<file path="config.mk">
export PLATFORM = ihp-sg13g2
export DESIGN_NAME = approx_adder_err_monitor
export DESIGN_NICKNAME = d
export VERILOG_FILES = /design/src/rtl/approx_adder_err_monitor.sv
export SDC_FILE = /design/constraint.sdc
export NUM_CORES = 1
export LEC_CHECK = 0
export ABC_AREA = 1
export BUFFER_PORTS_ARGS = -buffer_cell sg13g2_buf_1
export CAP_MARGIN = 10
export CORE_MARGIN = 20
export CORE_UTILIZATION = 55
export DETAILED_ROUTE_END_ITERATION = 8
export PLACE_DENSITY = 0.81
export SYNTH_ARGS = -nofsm -noshare
export SYNTH_HDL_FRONTEND = slang
export SYNTH_SLANG_ARGS = --single-unit
export TNS_END_PERCENT = 30
</file>
<file path="constraint.sdc">
create_clock -name clk -period 8.45 [get_ports clk]
set_input_delay 0.4225 -clock clk [delete_from_list [all_inputs] [get_ports clk]]
set_output_delay 0.4225 -clock clk [all_outputs]
set_load 0.01 [all_outputs]
</file>
<file path="src/rtl/approx_adder_err_monitor.sv">
// Error-statistics monitor for approximate adders: recomputes the exact sum of each
// accepted sample and accumulates count, sum |e|, sum e^2 and max |e| over a run.
module approx_adder_err_monitor #(
  parameter int unsigned W         = 8,
  parameter int unsigned N_SAMPLES = 256,
  parameter int unsigned ACC_W     = 40
) (
  input  logic             clk,
  input  logic             rst_n,
  input  logic             start,
  input  logic             in_valid,
  output logic             in_ready,
  input  logic [W-1:0]     in_a,
  input  logic [W-1:0]     in_b,
  input  logic [W:0]       in_approx,
  output logic             busy,
  output logic             done,
  output logic [31:0]      err_count,
  output logic [ACC_W-1:0] sum_abs_err,
  output logic [ACC_W-1:0] sum_sq_err,
  output logic [W:0]       max_abs_err,
  output logic [31:0]      sample_cnt
);

  localparam int unsigned W1    = W + 1;
  localparam int unsigned W2    = W + 2;
  localparam int unsigned SQ_W  = 2 * W + 2;
  localparam int unsigned SUM_W = ((ACC_W > SQ_W) ? ACC_W : SQ_W) + 1;

  typedef enum logic [1:0] {IDLE, RUN, DRAIN, DONE} state_e;

  state_e            state_q, state_d;
  logic              in_ready_q, in_ready_d;
  logic              busy_q, busy_d;
  logic              done_q, done_d;
  logic              s1_vld_q, s1_vld_d;
  logic [W:0]        abs_q, abs_d;
  logic              ne_q, ne_d;
  logic [31:0]       err_cnt_q, err_cnt_d;
  logic [ACC_W-1:0]  sum_abs_q, sum_abs_d;
  logic [ACC_W-1:0]  sum_sq_q, sum_sq_d;
  logic [W:0]        max_q, max_d;
  logic [31:0]       smp_q, smp_d;

  logic              accept_c;
  logic [W:0]        exact_c;
  logic [W+1:0]      diff_c;
  logic [W:0]        abs_c;
  logic [SQ_W-1:0]   sq_c;
  logic [SUM_W-1:0]  abs_sum_c;
  logic [SUM_W-1:0]  sq_sum_c;

  // Stage-1 datapath: exact sum and magnitude of the signed error
  always_comb begin
    accept_c  = in_valid & in_ready_q;
    exact_c   = W1'(in_a) + W1'(in_b);
    diff_c    = W2'(in_approx) - W2'(exact_c);
    abs_c     = diff_c[W1] ? W1'(-diff_c) : diff_c[W:0];
    sq_c      = SQ_W'(abs_q) * SQ_W'(abs_q);
    abs_sum_c = SUM_W'(sum_abs_q) + SUM_W'(abs_q);
    sq_sum_c  = SUM_W'(sum_sq_q) + SUM_W'(sq_c);
  end

  always_comb begin
    state_d   = state_q;
    s1_vld_d  = accept_c;
    abs_d     = abs_q;
    ne_d      = ne_q;
    err_cnt_d = err_cnt_q;
    sum_abs_d = sum_abs_q;
    sum_sq_d  = sum_sq_q;
    max_d     = max_q;
    smp_d     = smp_q;

    if (accept_c) begin
      abs_d = abs_c;
      ne_d  = |diff_c;
      smp_d = smp_q + 32'd1;
    end

    // Stage 2: accumulate, holding all-ones once an accumulator would overflow
    if (s1_vld_q) begin
      err_cnt_d = err_cnt_q + 32'(ne_q);
      sum_abs_d = (|abs_sum_c[SUM_W-1:ACC_W]) ? {ACC_W{1'b1}} : abs_sum_c[ACC_W-1:0];
      sum_sq_d  = (|sq_sum_c[SUM_W-1:ACC_W])  ? {ACC_W{1'b1}} : sq_sum_c[ACC_W-1:0];
      if (abs_q > max_q) max_d = abs_q;
    end

    case (state_q)
      IDLE, DONE: begin
        if (start) begin
          state_d   = RUN;
          err_cnt_d = '0;
          sum_abs_d = '0;
          sum_sq_d  = '0;
          max_d     = '0;
          smp_d     = '0;
        end
      end
      RUN: begin
        if (accept_c && (smp_q == 32'(N_SAMPLES - 1))) state_d = DRAIN;
      end
      DRAIN: begin
        if (!s1_vld_q) state_d = DONE;
      end
      default: state_d = IDLE;
    endcase

    in_ready_d = (state_d == RUN);
    busy_d     = (state_d == RUN) || (state_d == DRAIN);
    done_d     = (state_d == DONE);
  end

  always_ff @(posedge clk) begin
    if (!rst_n) begin
      state_q    <= IDLE;
      in_ready_q <= 1'b0;
      busy_q     <= 1'b0;
      done_q     <= 1'b0;
      s1_vld_q   <= 1'b0;
      abs_q      <= '0;
      ne_q       <= 1'b0;
      err_cnt_q  <= '0;
      sum_abs_q  <= '0;
      sum_sq_q   <= '0;
      max_q      <= '0;
      smp_q      <= '0;
    end else begin
      state_q    <= state_d;
      in_ready_q <= in_ready_d;
      busy_q     <= busy_d;
      done_q     <= done_d;
      s1_vld_q   <= s1_vld_d;
      abs_q      <= abs_d;
      ne_q       <= ne_d;
      err_cnt_q  <= err_cnt_d;
      sum_abs_q  <= sum_abs_d;
      sum_sq_q   <= sum_sq_d;
      max_q      <= max_d;
      smp_q      <= smp_d;
    end
  end

  assign in_ready    = in_ready_q;
  assign busy        = busy_q;
  assign done        = done_q;
  assign err_count   = err_cnt_q;
  assign sum_abs_err = sum_abs_q;
  assign sum_sq_err  = sum_sq_q;
  assign max_abs_err = max_q;
  assign sample_cnt  = smp_q;

endmodule

</file>
# Word level (Yosys, flattened, before mapping)
# Index checks and enable logic that the tools add are counted.
[word_totals]
reg_bits = 169
input_bits = 29
[classes]
addsub = 7
mul = 1
magnitude_cmp = 1
eq_ne = 7
muxes = 23
n_bitwise = 1
reduce_logical = 5
[op_table]
columns = ["operator", "count"]
rows = [
  ["2-to-1 mux 40 bit", 8],
  ["2-to-1 mux 32 bit", 6],
  ["2-to-1 mux 9 bit", 5],
  ["adder 40 x 18 -> 41 bit", 1],
  ["adder 40 x 9 -> 41 bit", 1],
  ["adder 32 x 1 -> 32 bit", 1],
  ["adder 32 x 1 -> 32 bit, second input constant", 1],
  ["equality test 32 x 8 -> 1 bit, second input constant", 1],
  ["multiplier 9 x 9 -> 18 bit", 1],
  ["OR reduction 10 bit", 1],
  ["subtractor 9 x 9 -> 10 bit", 1],
  ["adder 8 x 8 -> 9 bit", 1],
  ["> comparator 9 bit", 1],
  ["negator 9 bit", 1],
  ["equality test 2 bit, second input constant", 4],
  ["2-to-1 mux 2 bit", 3],
  ["one-hot mux 2 bit (3 select lines)", 1],
  ["equality test 2 x 1 -> 1 bit, second input constant", 2],
  ["logical NOT 2 bit", 1],
  ["OR reduction 2 bit", 1],
  ["AND 1 bit", 1],
  ["logical AND 1 bit", 1],
  ["logical OR 1 bit", 1],
]

# Longest topological paths before layout
# Gate-level depths: netlist of the first run.
[depth]
depth_word = 6
mapped_depth = 48
mapped_depth_nobuf = 47

# Worst setup path after synthesis of the first run
# Ideal clock, no wire load.
[synth_timing]
path_kind = "input to register"
start = "in in_valid"
end = "reg smp_q[31] (netlist: sample_cnt[31])"
setup_time_ns = 0.123
t_arrival_ns = 2.875
required_time_ns = 8.327
setup_slack_ns = 5.452
path_stages = 45
path_cell_list = "nand2_2 inv_4 nand3_1 inv_2 nand2_2 inv_2 nand2_1 inv_2 nand2_2 inv_2 nand2_1 inv_2 nand2_2 inv_2 nand2_2 inv_2 nand2_2 nor2_2 (+9 left out) nor2b_2 nand2_2 inv_2 nand2_2 nor2b_2 nand2_2 nor2b_2 nand2_2 nor2b_2 nand2_2 nor2b_2 nand2_2 inv_2 nand2_2 nor2_2 nand2_2 xor2_1 nor2_1"
[synth_rtl]
columns = ["element", "line", "source"]
rows = [
  ["start: declaration", "11", "input logic in_valid,"],
  ["end signal: assignment", "140", "smp_q <= smp_d;"],
  ["end: declaration", "43", "logic [31:0] smp_q, smp_d;"],
]

# Final worst setup path of the first run
[layout_timing]
start = "reg abs_q[2]"
end = "reg sum_sq_q[32] (netlist: sum_sq_err[32])"
[layout_via]
elab_chain_len = 6
[layout_lines]
columns = ["element", "line", "source"]
rows = [
  ["start: declaration", "37", "logic [W:0] abs_q, abs_d;"],
  ["start signal: assignment", "134", "abs_q <= abs_d;"],
  ["multiplier 9 x 9 -> 18 bit *", "59", "sq_c = SQ_W'(abs_q) * SQ_W'(abs_q);"],
  ["adder 40 x 18 -> 41 bit *", "61", "sq_sum_c = SUM_W'(sum_sq_q) + SUM_W'(sq_c);"],
  ["2-to-1 mux 40 bit *", "85", "sum_sq_d = (|sq_sum_c[SUM_W-1:ACC_W]) ? {ACC_W{1'b1}} : sq_sum_c[ACC_W-1:0];"],
  ["2-to-1 mux 40 bit *", "82", "if (s1_vld_q) begin"],
  ["2-to-1 mux 40 bit", "91", "if (start) begin"],
  ["2-to-1 mux 40 bit *", "89", "case (state_q)"],
  ["end signal: assignment", "138", "sum_sq_q <= sum_sq_d;"],
  ["end: declaration", "41", "logic [ACC_W-1:0] sum_sq_q, sum_sq_d;"],
]
# Every way passes the cells marked *; elsewhere a longest branch is shown, timed or not.
# A chain may end at the register's enable or synchronous reset.

==> results of run 1 <==
==> cell usage in the layout, fill, tap and decap left out, drive strengths merged <==
| cell type | count |
|---|---|
| and3 | 2 |
| nor3 | 91 |
| dfrbpq | 169 |
| nand3b | 1 |
| xor2 | 32 |
| nand3 | 67 |
| nand4 | 12 |
| o21ai | 78 |
| nor4 | 15 |
| or2 | 7 |
| a21o | 1 |
| a22oi | 15 |
| inv | 232 |
| xnor2 | 83 |
| and2 | 15 |
| a221oi | 1 |
| a21oi | 144 |
| nand2b | 40 |
| tiehi | 169 |
| nor2 | 189 |
| nor2b | 41 |
| buf | 283 |
| nand2 | 296 |
==> power by group <==
group          internal (mW)  switching [mW]
clock                  0.565           0.271
sequential              1.10         0.00725
combinational         0.0549           0.101
total                   1.71           0.378
==> kinds of logic after synthesis <==
| kind of cell | share of synthesized area [%] |
|---|---|
| simple gates | 31.88 |
| buf+inv | 8.632 |
| compound gates | 11.11 |
| flops | 40.23 |
| xor+xnor | 8.112 |
| other cells | 0.03527 |
==> worst paths after layout <==
| kind | startpoint | end | depth (start not counted) | slack (ns) |
|---|---|---|---|---|
| worst min-delay path | rst_n | in_ready$_SDFF_PN0_ | 3 | 0.29 |
| worst min register to register | sample_cnt[1]$_SDFF_PN0_ | sample_cnt[1]$_SDFF_PN0_ | 2 | 0.31 |
| worst max-delay path | abs_q[2]$_SDFFE_PN0P_ | sum_sq_err[32]$_SDFF_PN0_ | 26 | 4.71 |
| worst max register to register | abs_q[2]$_SDFFE_PN0P_ | sum_sq_err[32]$_SDFF_PN0_ | 26 | 4.71 |
==> final cells by class <==
cell class / instances / area [um^2] / area share (%)
Multi-Input combinational cell: 1130 / 10520 / 42.86
Sequential cell: 169 / 8279 / 33.74
Timing Repair Buffer: 234 / 1698 / 6.922
Clock buffer: 49 / 1504 / 6.130
Inverter: 223 / 1263 / 5.147
Tie cell: 169 / 1227 / 4.999
Clock inverter: 9 / 48.99 / 0.1997
==> layer usage <==
metal / global-route usage [%] / up-vias
Metal1: - / 5780
Metal2: 25.82 / 4512
Metal3: 14.64 / 248
Metal4: 0.3124 / 0
Metal5: 0 / -
==> through the flow <==
step	power [mW]	util [%]
after CTS	2.104	67.28
after floorplan	1.235	-
after global placement	1.261	63.02
after detailed placement	1.266	63.02
final	2.094	67.28
after global routing	2.162	67.28
==> critical path, delay by kind of cell, from the launching register on <==
kind | cells | cell delay, ns
XOR/XNOR | 6 | 0.96
flip-flops | 1 | 0.26
AND/OR/NAND/NOR | 12 | 1.15
AO/OA/AOI/OAI | 5 | 0.60
buffers and inverters | 3 | 0.63
==> flip-flops by register name, indices dropped and copies added, names as in the netlist <==
signal,count
abs_q,9
sample_cnt,32
sum_sq_err,40
s1_vld_q,1
ne_q,1
in_ready,1
state_q,2
err_count,32
busy,1
max_abs_err,9
done,1
sum_abs_err,40
==> flow_summary.yaml, run 1 <==
synthesis:
  yosys_warnings: 1
  syn_inst: 1570
  yosys.area.top_type: "dfrbpq_1"
  synthTopCellsByCount: "230 x nand2_1, 198 x inv_1, 184 x nor2_1"
  synth.most_common_cell: "nand2_1"
  ys.flop_type: "dfrbpq_1"
  synth_area_leaders: "dfrbpq_1 40%, nand2_1 8.1%, nor2_1 6.5%, xnor2_1 5.9%, a21oi_1 5.7%"
  ys_seq_elements: 169
  synth_seq_area_share_pct: 40.23
  ys_types: 33
  synth_area_mm2: 0.02058
  synth_top_area_share_pct: 40.23
  postSynthAreaPerCell_um2: 13.11
clock_tree:
  cts_setup_buffers: 0
  h-tree-depth: 5
  cts.path.max_buffers: 3
  clkTransAtPathRegs_ns: 0.03
  insertion_delay_ns: 0.37
  cts_tree: "built"
  cts_buffers: 49
  cts_resized: 0
  cts_root_buf: "buf_8"
  cts_hold_buffers: 0
  clock_sink_count: 169
sta:
  tightest_slew_ns: 0.5331
  fin_setup_tns_ns: 0
  rsz0062_at_grt: "no"
  hold_viol_final: 0
  drv_fanout: 1
  fin_crit_ns: 3.744
  report.final.slew_viol_count: 0
  fin_ws_ns: 4.706
  period_share_pct: 44.30
  fin_worst_skew_ns: 0.007747
  setup_viol: 0
  fmax_mhz: 267.1
  slew_headroom_pct: 78.74
  holdWs_ns: 0.2925
floorplan:
  start_util_pct: 56.43
  core_mm2: 0.03647
  boundaryPins: 185
  taps: 0
  fp.dieH_um: 233.4
  num_rows: 50
  die-area_mm2: 0.05449
  die_x_um: 233.4
global_route:
  grt_usage_pct: 9.876
  grt_pass1_vias: 10200
  grt_max_degree: 17
  grt_overflow: 0
  grt_first_pass_wirelength_um: 64610
  antenna_found_initial: 0
finish:
  num-fill-cells: 1903
  area_growth_pct: 19.23
  diodes: 0
  drive_gt1_share_pct: 9.128
  instances_no_fill: 1983
  nNetsFinal: 2005
  fin_area_mm2: 0.02454
drt:
  drtPass1Iterations: 5
  drt_iter0_markers: 592
  wl_metal2_um: 22230
  via_per_inst: 5.315
  top_layer: "Metal4"
  drcViolationCount: 0
  vias: 10540
  wl_metal4_um: 1685
  ant_nets: 0
  wirelength_um: 40550
  wl_metal3_um: 16640
  wl_per_cell_um: 20.45
setup_path:
  critical_path_class: "flip-flop to flip-flop"
  slowest_delay_ns: 0.31
  required_ns: 8.69
  crit_path_frequent_cell: "nand2_2"
  critPathMaxFanout: 8
  endpoint_kind: "flip-flop"
  arrival_ns: 3.98
  critPathLaunchType: "flip-flop"
  cp_slowest_cell: "nand4_1"
worst_hold_path:
  holdCritPathClass: "input pin to flip-flop"
status:
  violations: "fanout limit"
  status: "complete, but fails checks"
placement:
  postPlaceCellArea_mm2: 0.02298
  place_ws_ns: 4.798
  numPortBuffers: 184
  dp_hpwl_um: 32610
  gp_congestion: 0.5675
  dp.cells: 1925
power_and_ir_drop:
  p_leak_nw: 857.9
  cellPowerDensity_mw_per_mm2: 85.36
  vdd_drop_max_v: 0.002599
run:
  cap_violations: 0
Power figures use the tool's default switching activity.
==> inputs of run 2 (changes only) <==
- ABC_AREA: 1 -> 0
- PLACE_DENSITY: 0.81 -> 0.8
- clock period: 8.45 -> 3.8 ns (I/O delays scaled with it)
==> flow_summary.yaml, run 2 <==
status:
  status: "complete, but fails checks"
  violations: "fanout limit"
floorplan:
  num_rows: 55
  fp.dieH_um: 252.4
  taps: 0
  boundaryPins: 185
  die_x_um: 252.4
  start_util_pct: 56.26
  die-area_mm2: 0.06371
  core_mm2: 0.04411
drt:
  vias: 12962
  drt_iter0_markers: 883
  wl_per_cell_um: 24.23
  via_per_inst: 6.120
  wirelength_um: 51310
  drtPass1Iterations: 5
  ant_nets: 0
  drcViolationCount: 0
setup_path:
  arrival_ns: 3.71
  critPathLaunchType: "flip-flop"
  required_ns: 4.02
  critPathMaxFanout: 8
  critical_path_class: "flip-flop to flip-flop"
  endpoint_kind: "flip-flop"
finish:
  multi_input_area_mm2: 0.01386
  drive_gt1_share_pct: 3.258
  area_growth_pct: 10.68
  nNetsFinal: 2140
  layout_commonest_cell: "buf_1"
  fin_area_mm2: 0.02747
  most-common-layout-cells: "291 x buf_1, 195 x nor2_1, 169 x dfrbpq_1, 169 x tiehi, 150 x nand2_1"
  regArea_mm2: 0.008279
  diodes: 0
  num-fill-cells: 2404
global_route:
  grt_pass1_vias: 12632
  grt_usage_pct: 10.40
  antenna_found_initial: 0
  grt_max_degree: 17
  grt_overflow: 0
  grt_first_pass_wirelength_um: 80830
synthesis:
  synth.most_common_cell: "nor2_1"
  synth_area_leaders: "dfrbpq_1 33%, xnor2_1 6.8%, nor2_1 5.7%, a21oi_1 5.0%, nand2_1 4.4%"
  yosys_warnings: 1
  postSynthAreaPerCell_um2: 13.60
  synth_seq_area_share_pct: 33.36
  synthTopCellsByCount: "195 x nor2_1, 169 x dfrbpq_1, 150 x nand2_1"
  ys.flop_type: "dfrbpq_1"
  synth_top_area_share_pct: 33.36
  ys_seq_elements: 169
  syn_inst: 1825
  ys_types: 40
  yosys.area.top_type: "dfrbpq_1"
  synth_area_mm2: 0.02482
sta:
  fin_setup_tns_ns: 0
  tightest_slew_ns: 0.6385
  fin_ws_ns: 0.3145
  slew_headroom_pct: 74.53
  fmax_mhz: 286.9
  drv_fanout: 1
  holdWs_ns: 0.07919
  fin_worst_skew_ns: 0.01584
  setup_viol: 0
  fin_crit_ns: 3.486
  period_share_pct: 91.72
  hold_viol_final: 0
  rsz0062_at_grt: "no"
  report.final.slew_viol_count: 0
clock_tree:
  cts_resized: 0
  insertion_delay_ns: 0.37
  cts_tree: "built"
  clock_sink_count: 169
  h-tree-depth: 5
  cts_buffers: 49
  cts_hold_buffers: 0
  cts_root_buf: "buf_8"
  cts_setup_buffers: 0
  cts.path.max_buffers: 3
  clkTransAtPathRegs_ns: 0.03
placement:
  gp_congestion: 0.5563
  postPlaceCellArea_mm2: 0.02591
  numPortBuffers: 184
  place_ws_ns: 0.3293
  dp_hpwl_um: 40640
power_and_ir_drop:
  cellPowerDensity_mw_per_mm2: 176.4
  p_leak_nw: 1154
  vdd_drop_max_v: 0.006400
worst_hold_path:
  holdCritPathClass: "input pin to flip-flop"
run:
  cap_violations: 0
[run 2: layer usage]
metal | GRT usage [%] | up-vias | wire length [um]
Metal4 | 0.2575 | 8 | 2201
Metal5 | 0 | - | 54
Metal3 | 16.22 | 375 | 22340
Metal1 | - | 6663 | -
Metal2 | 26.20 | 5916 | 26720
[run 2: layout make-up]
type | count | share of cell area, %
clock inverters | 9 | 0.1784
repair buffers | 292 | 7.722
multi-input cells | 1352 | 50.46
inverters | 78 | 1.559
tie cells | 169 | 4.466
clock buffers | 49 | 5.476
flip-flops and latches | 169 | 30.14
[run 2: worst max-delay path, stage by stage (launching register included)]
cell and delay [ns]:
dfrbpq_1 0.24, buf_1 0.19, buf_2 0.16, buf_1 0.15
buf_1 0.22, nor2_1 0.10, o21ai_1 0.11, a21oi_1 0.08
a221oi_1 0.24, nor2_1 0.09, o21ai_1 0.16, xnor2_1 0.15
nor2_1 0.24, a221oi_1 0.21, o21ai_1 0.18, a21oi_2 0.09
nor2_2 0.15, buf_1 0.17, buf_1 0.19, o21ai_1 0.09
a221oi_1 0.14
[run 2: through the flow]
stage | utilization [%] | instances | total power, mW
floorplan | - | 1993 | 2.916
global placement | 58.73 | 2059 | 2.960
detailed placement | 58.73 | 2059 | 2.974
CTS | 62.25 | 2117 | 4.857
global route | 62.27 | 2118 | 5.006
finish | 62.27 | 2118 | 4.846
[run 2: worst paths after layout]
check                            start                   endpoint  slack [ns]  depth (start not counted)
min reg2reg  sum_sq_err[32]$_SDFF_PN0_  sum_sq_err[32]$_SDFF_PN0_        0.30                          2
min                              rst_n            done$_SDFF_PN0_        0.08                          3
max reg2reg      abs_q[6]$_SDFFE_PN0P_  sum_sq_err[33]$_SDFF_PN0_        0.31                         20
max              abs_q[6]$_SDFFE_PN0P_  sum_sq_err[33]$_SDFF_PN0_        0.31                         20
[run 2: power breakdown]
part,switching (mW),internal (mW)
Combinational,0.332,0.188
Clock,0.625,1.26
Sequential,0.0148,2.43
[run 2: kinds of logic (layout without fill, tap and decap cells)]
family / count (synthesis) / count (layout) / share of synthesized area (%)
xor gates and xnor gates: 185 / 185 / 10.82
DFF: 169 / 169 / 33.36
buffers and inverters: 303 / 428 / 10.76
muxes: 25 / 25 / 1.828
other: 1 / 169 / 0.02925
and+or+nand+nor: 749 / 749 / 26.69
AOI/OAI and AO/OA: 393 / 393 / 16.50
==> inputs of run 3 (changes only) <==
--- a/config.mk
+++ b/config.mk
@@ -10,3 +10,3 @@
 export CAP_MARGIN = 10
-export CORE_MARGIN = 20
+export CORE_MARGIN = 22
 export CORE_UTILIZATION = 55
==> constraint.sdc (replaced) <==
create_clock -name clk -period 3.8 [get_ports clk]
set_input_delay 0.76 -clock clk [delete_from_list [all_inputs] [get_ports clk]]
set_output_delay 0.76 -clock clk [all_outputs]
set_load 0.01 [all_outputs]
==> flow_summary.yaml, run 3 (synthesis gave the netlist of run 2 again) <==
floorplan:
  core_mm2: 0.04491
  die-area_mm2: 0.06575
  num_rows: 56
  boundaryPins: 185
  taps: 0
  fp.dieH_um: 256.4
  start_util_pct: 55.26
  die_x_um: 256.4
setup_path:
  critPathLaunchType: "flip-flop"
  crit_path_start: "abs_q[7]$_SDFFE_PN0P_"
  rr_startpoint: "abs_q[7]$_SDFFE_PN0P_"
  endpoint_kind: "flip-flop"
  required_ns: 4.04
  critical_path_class: "flip-flop to flip-flop"
  r2r_slack_ns: 0.29
  critPathMaxFanout: 8
  arrival_ns: 3.75
sta:
  fin_worst_skew_ns: 0.01367
  setup_viol: 0
  fin_setup_tns_ns: 0
  fin_ws_ns: 0.2901
  report.final.slew_viol_count: 0
  period_share_pct: 92.37
  fmax_mhz: 284.9
  rsz0062_at_grt: "no"
  drv_fanout: 1
  slew_headroom_pct: 76.62
  hold_viol_final: 0
  tightest_slew_ns: 0.5862
  fin_crit_ns: 3.510
clock_tree:
  clock_sink_count: 169
  cts.path.max_buffers: 3
  cts_hold_buffers: 0
  cts_buffers: 49
  h-tree-depth: 5
  insertion_delay_ns: 0.37
  clkTransAtPathRegs_ns: 0.03
  cts_tree: "built"
  cts_root_buf: "buf_8"
worst_hold_path:
  min_from: "sum_abs_err[23]$_SDFF_PN0_"
  holdCritPathClass: "flip-flop to flip-flop"
drt:
  via_per_inst: 6.173
  vias: 13118
  drcViolationCount: 0
  wl_metal3_um: 22150
  wirelength_um: 51260
  wl_metal2_um: 26220
  drtPass1Iterations: 7
  ant_nets: 0
  drt_iter0_markers: 785
  wl_metal4_um: 2862
  wl_per_cell_um: 24.12
finish:
  most-common-layout-cells: "292 x buf_1, 194 x nor2_1, 169 x dfrbpq_1, 169 x tiehi, 149 x nand2_1"
  layout_commonest_cell: "buf_1"
  fin_area_mm2: 0.02755
  nNetsFinal: 2147
  area_growth_pct: 11.02
  drive_gt1_share_pct: 3.671
  diodes: 0
  fin_util_pct: 61.34
status:
  status: "complete, but fails checks"
  violations: "fanout limit"
global_route:
  grt_first_pass_wirelength_um: 80440
  grt_pass1_vias: 12565
  grt_usage_pct: 10.15
  grt_max_degree: 17
  grt_overflow: 0
  antenna_found_initial: 0
placement:
  place_ws_ns: 0.2207
  dp_hpwl_um: 41120
  postPlaceCellArea_mm2: 0.02596
  gp_congestion: 0.5662
  numPortBuffers: 184
power_and_ir_drop:
  p_leak_nw: 1209
  total_power_mw: 4.829
  cellPowerDensity_mw_per_mm2: 175.3
  vdd_drop_max_v: 0.005285
run:
  cap_violations: 0
## run 3: cell type report
cell class / count / area, um^2
Clock buffer: 49 / 1504
Clock inverter: 9 / 48.99
Fill cell: 2410 / 17360
Inverter: 78 / 428.2
Multi-Input combinational cell: 1352 / 13870
Sequential cell: 169 / 8279
Tie cell: 169 / 1227
Timing Repair Buffer: 299 / 2194
## run 3: final timing paths
path / depth (start not counted) / end
worst max-delay path: 19 / sum_sq_err[32]$_SDFF_PN0_
worst min-delay path: 2 / sum_abs_err[23]$_SDFF_PN0_
worst max register to register: 19 / sum_sq_err[32]$_SDFF_PN0_
worst min register to register: 2 / sum_abs_err[23]$_SDFF_PN0_
## run 3: through the flow
stage	hold slack (ns)	instances
after floorplan	0.3006	1993
after global placement	0.2829	2065
after detailed placement	0.2962	2065
after CTS	0.3027	2123
after global routing	0.3296	2125
final	0.3066	2125
## run 3: layer usage
metal | track usage, % | up-vias | part of all wire, %
Metal1 | - | 6679 | -
Metal2 | 25.58 | 5960 | 51
Metal3 | 15.42 | 471 | 43
Metal4 | 0.8341 | 8 | 5.6
Metal5 | 0 | - | 0.070
## run 3: what timing repair did
item | in CTS | in global routing
setup endpoints to repair | 0 | 5
gates resized for setup | 0 | 3
endpoints found under the hold margin | 0 | 0
setup buffers | 0 | 2
## run 3: worst max-delay path, cell delays in order (launching register included)
cell      delay [ns]
dfrbpq_1        0.23
buf_1           0.18
nand2_1         0.24
a21o_1          0.18
a221oi_1        0.23
nor2_1          0.20
xnor2_1         0.14
xnor2_1         0.20
a21o_2          0.19
xor2_1          0.13
xnor2_1         0.15
a221oi_1        0.22
and3_2          0.20
a21oi_2         0.09
buf_1           0.16
nor2_2          0.15
buf_1           0.18
buf_1           0.14
a21oi_1         0.08
nor3_1          0.10
## run 3: power by group
part	total [mW]	internal [mW]	switching, mW
sequential	2.45	2.43	0.0153
combinational	0.523	0.190	0.333
clock	1.86	1.26	0.603
total	4.83	3.88	0.951
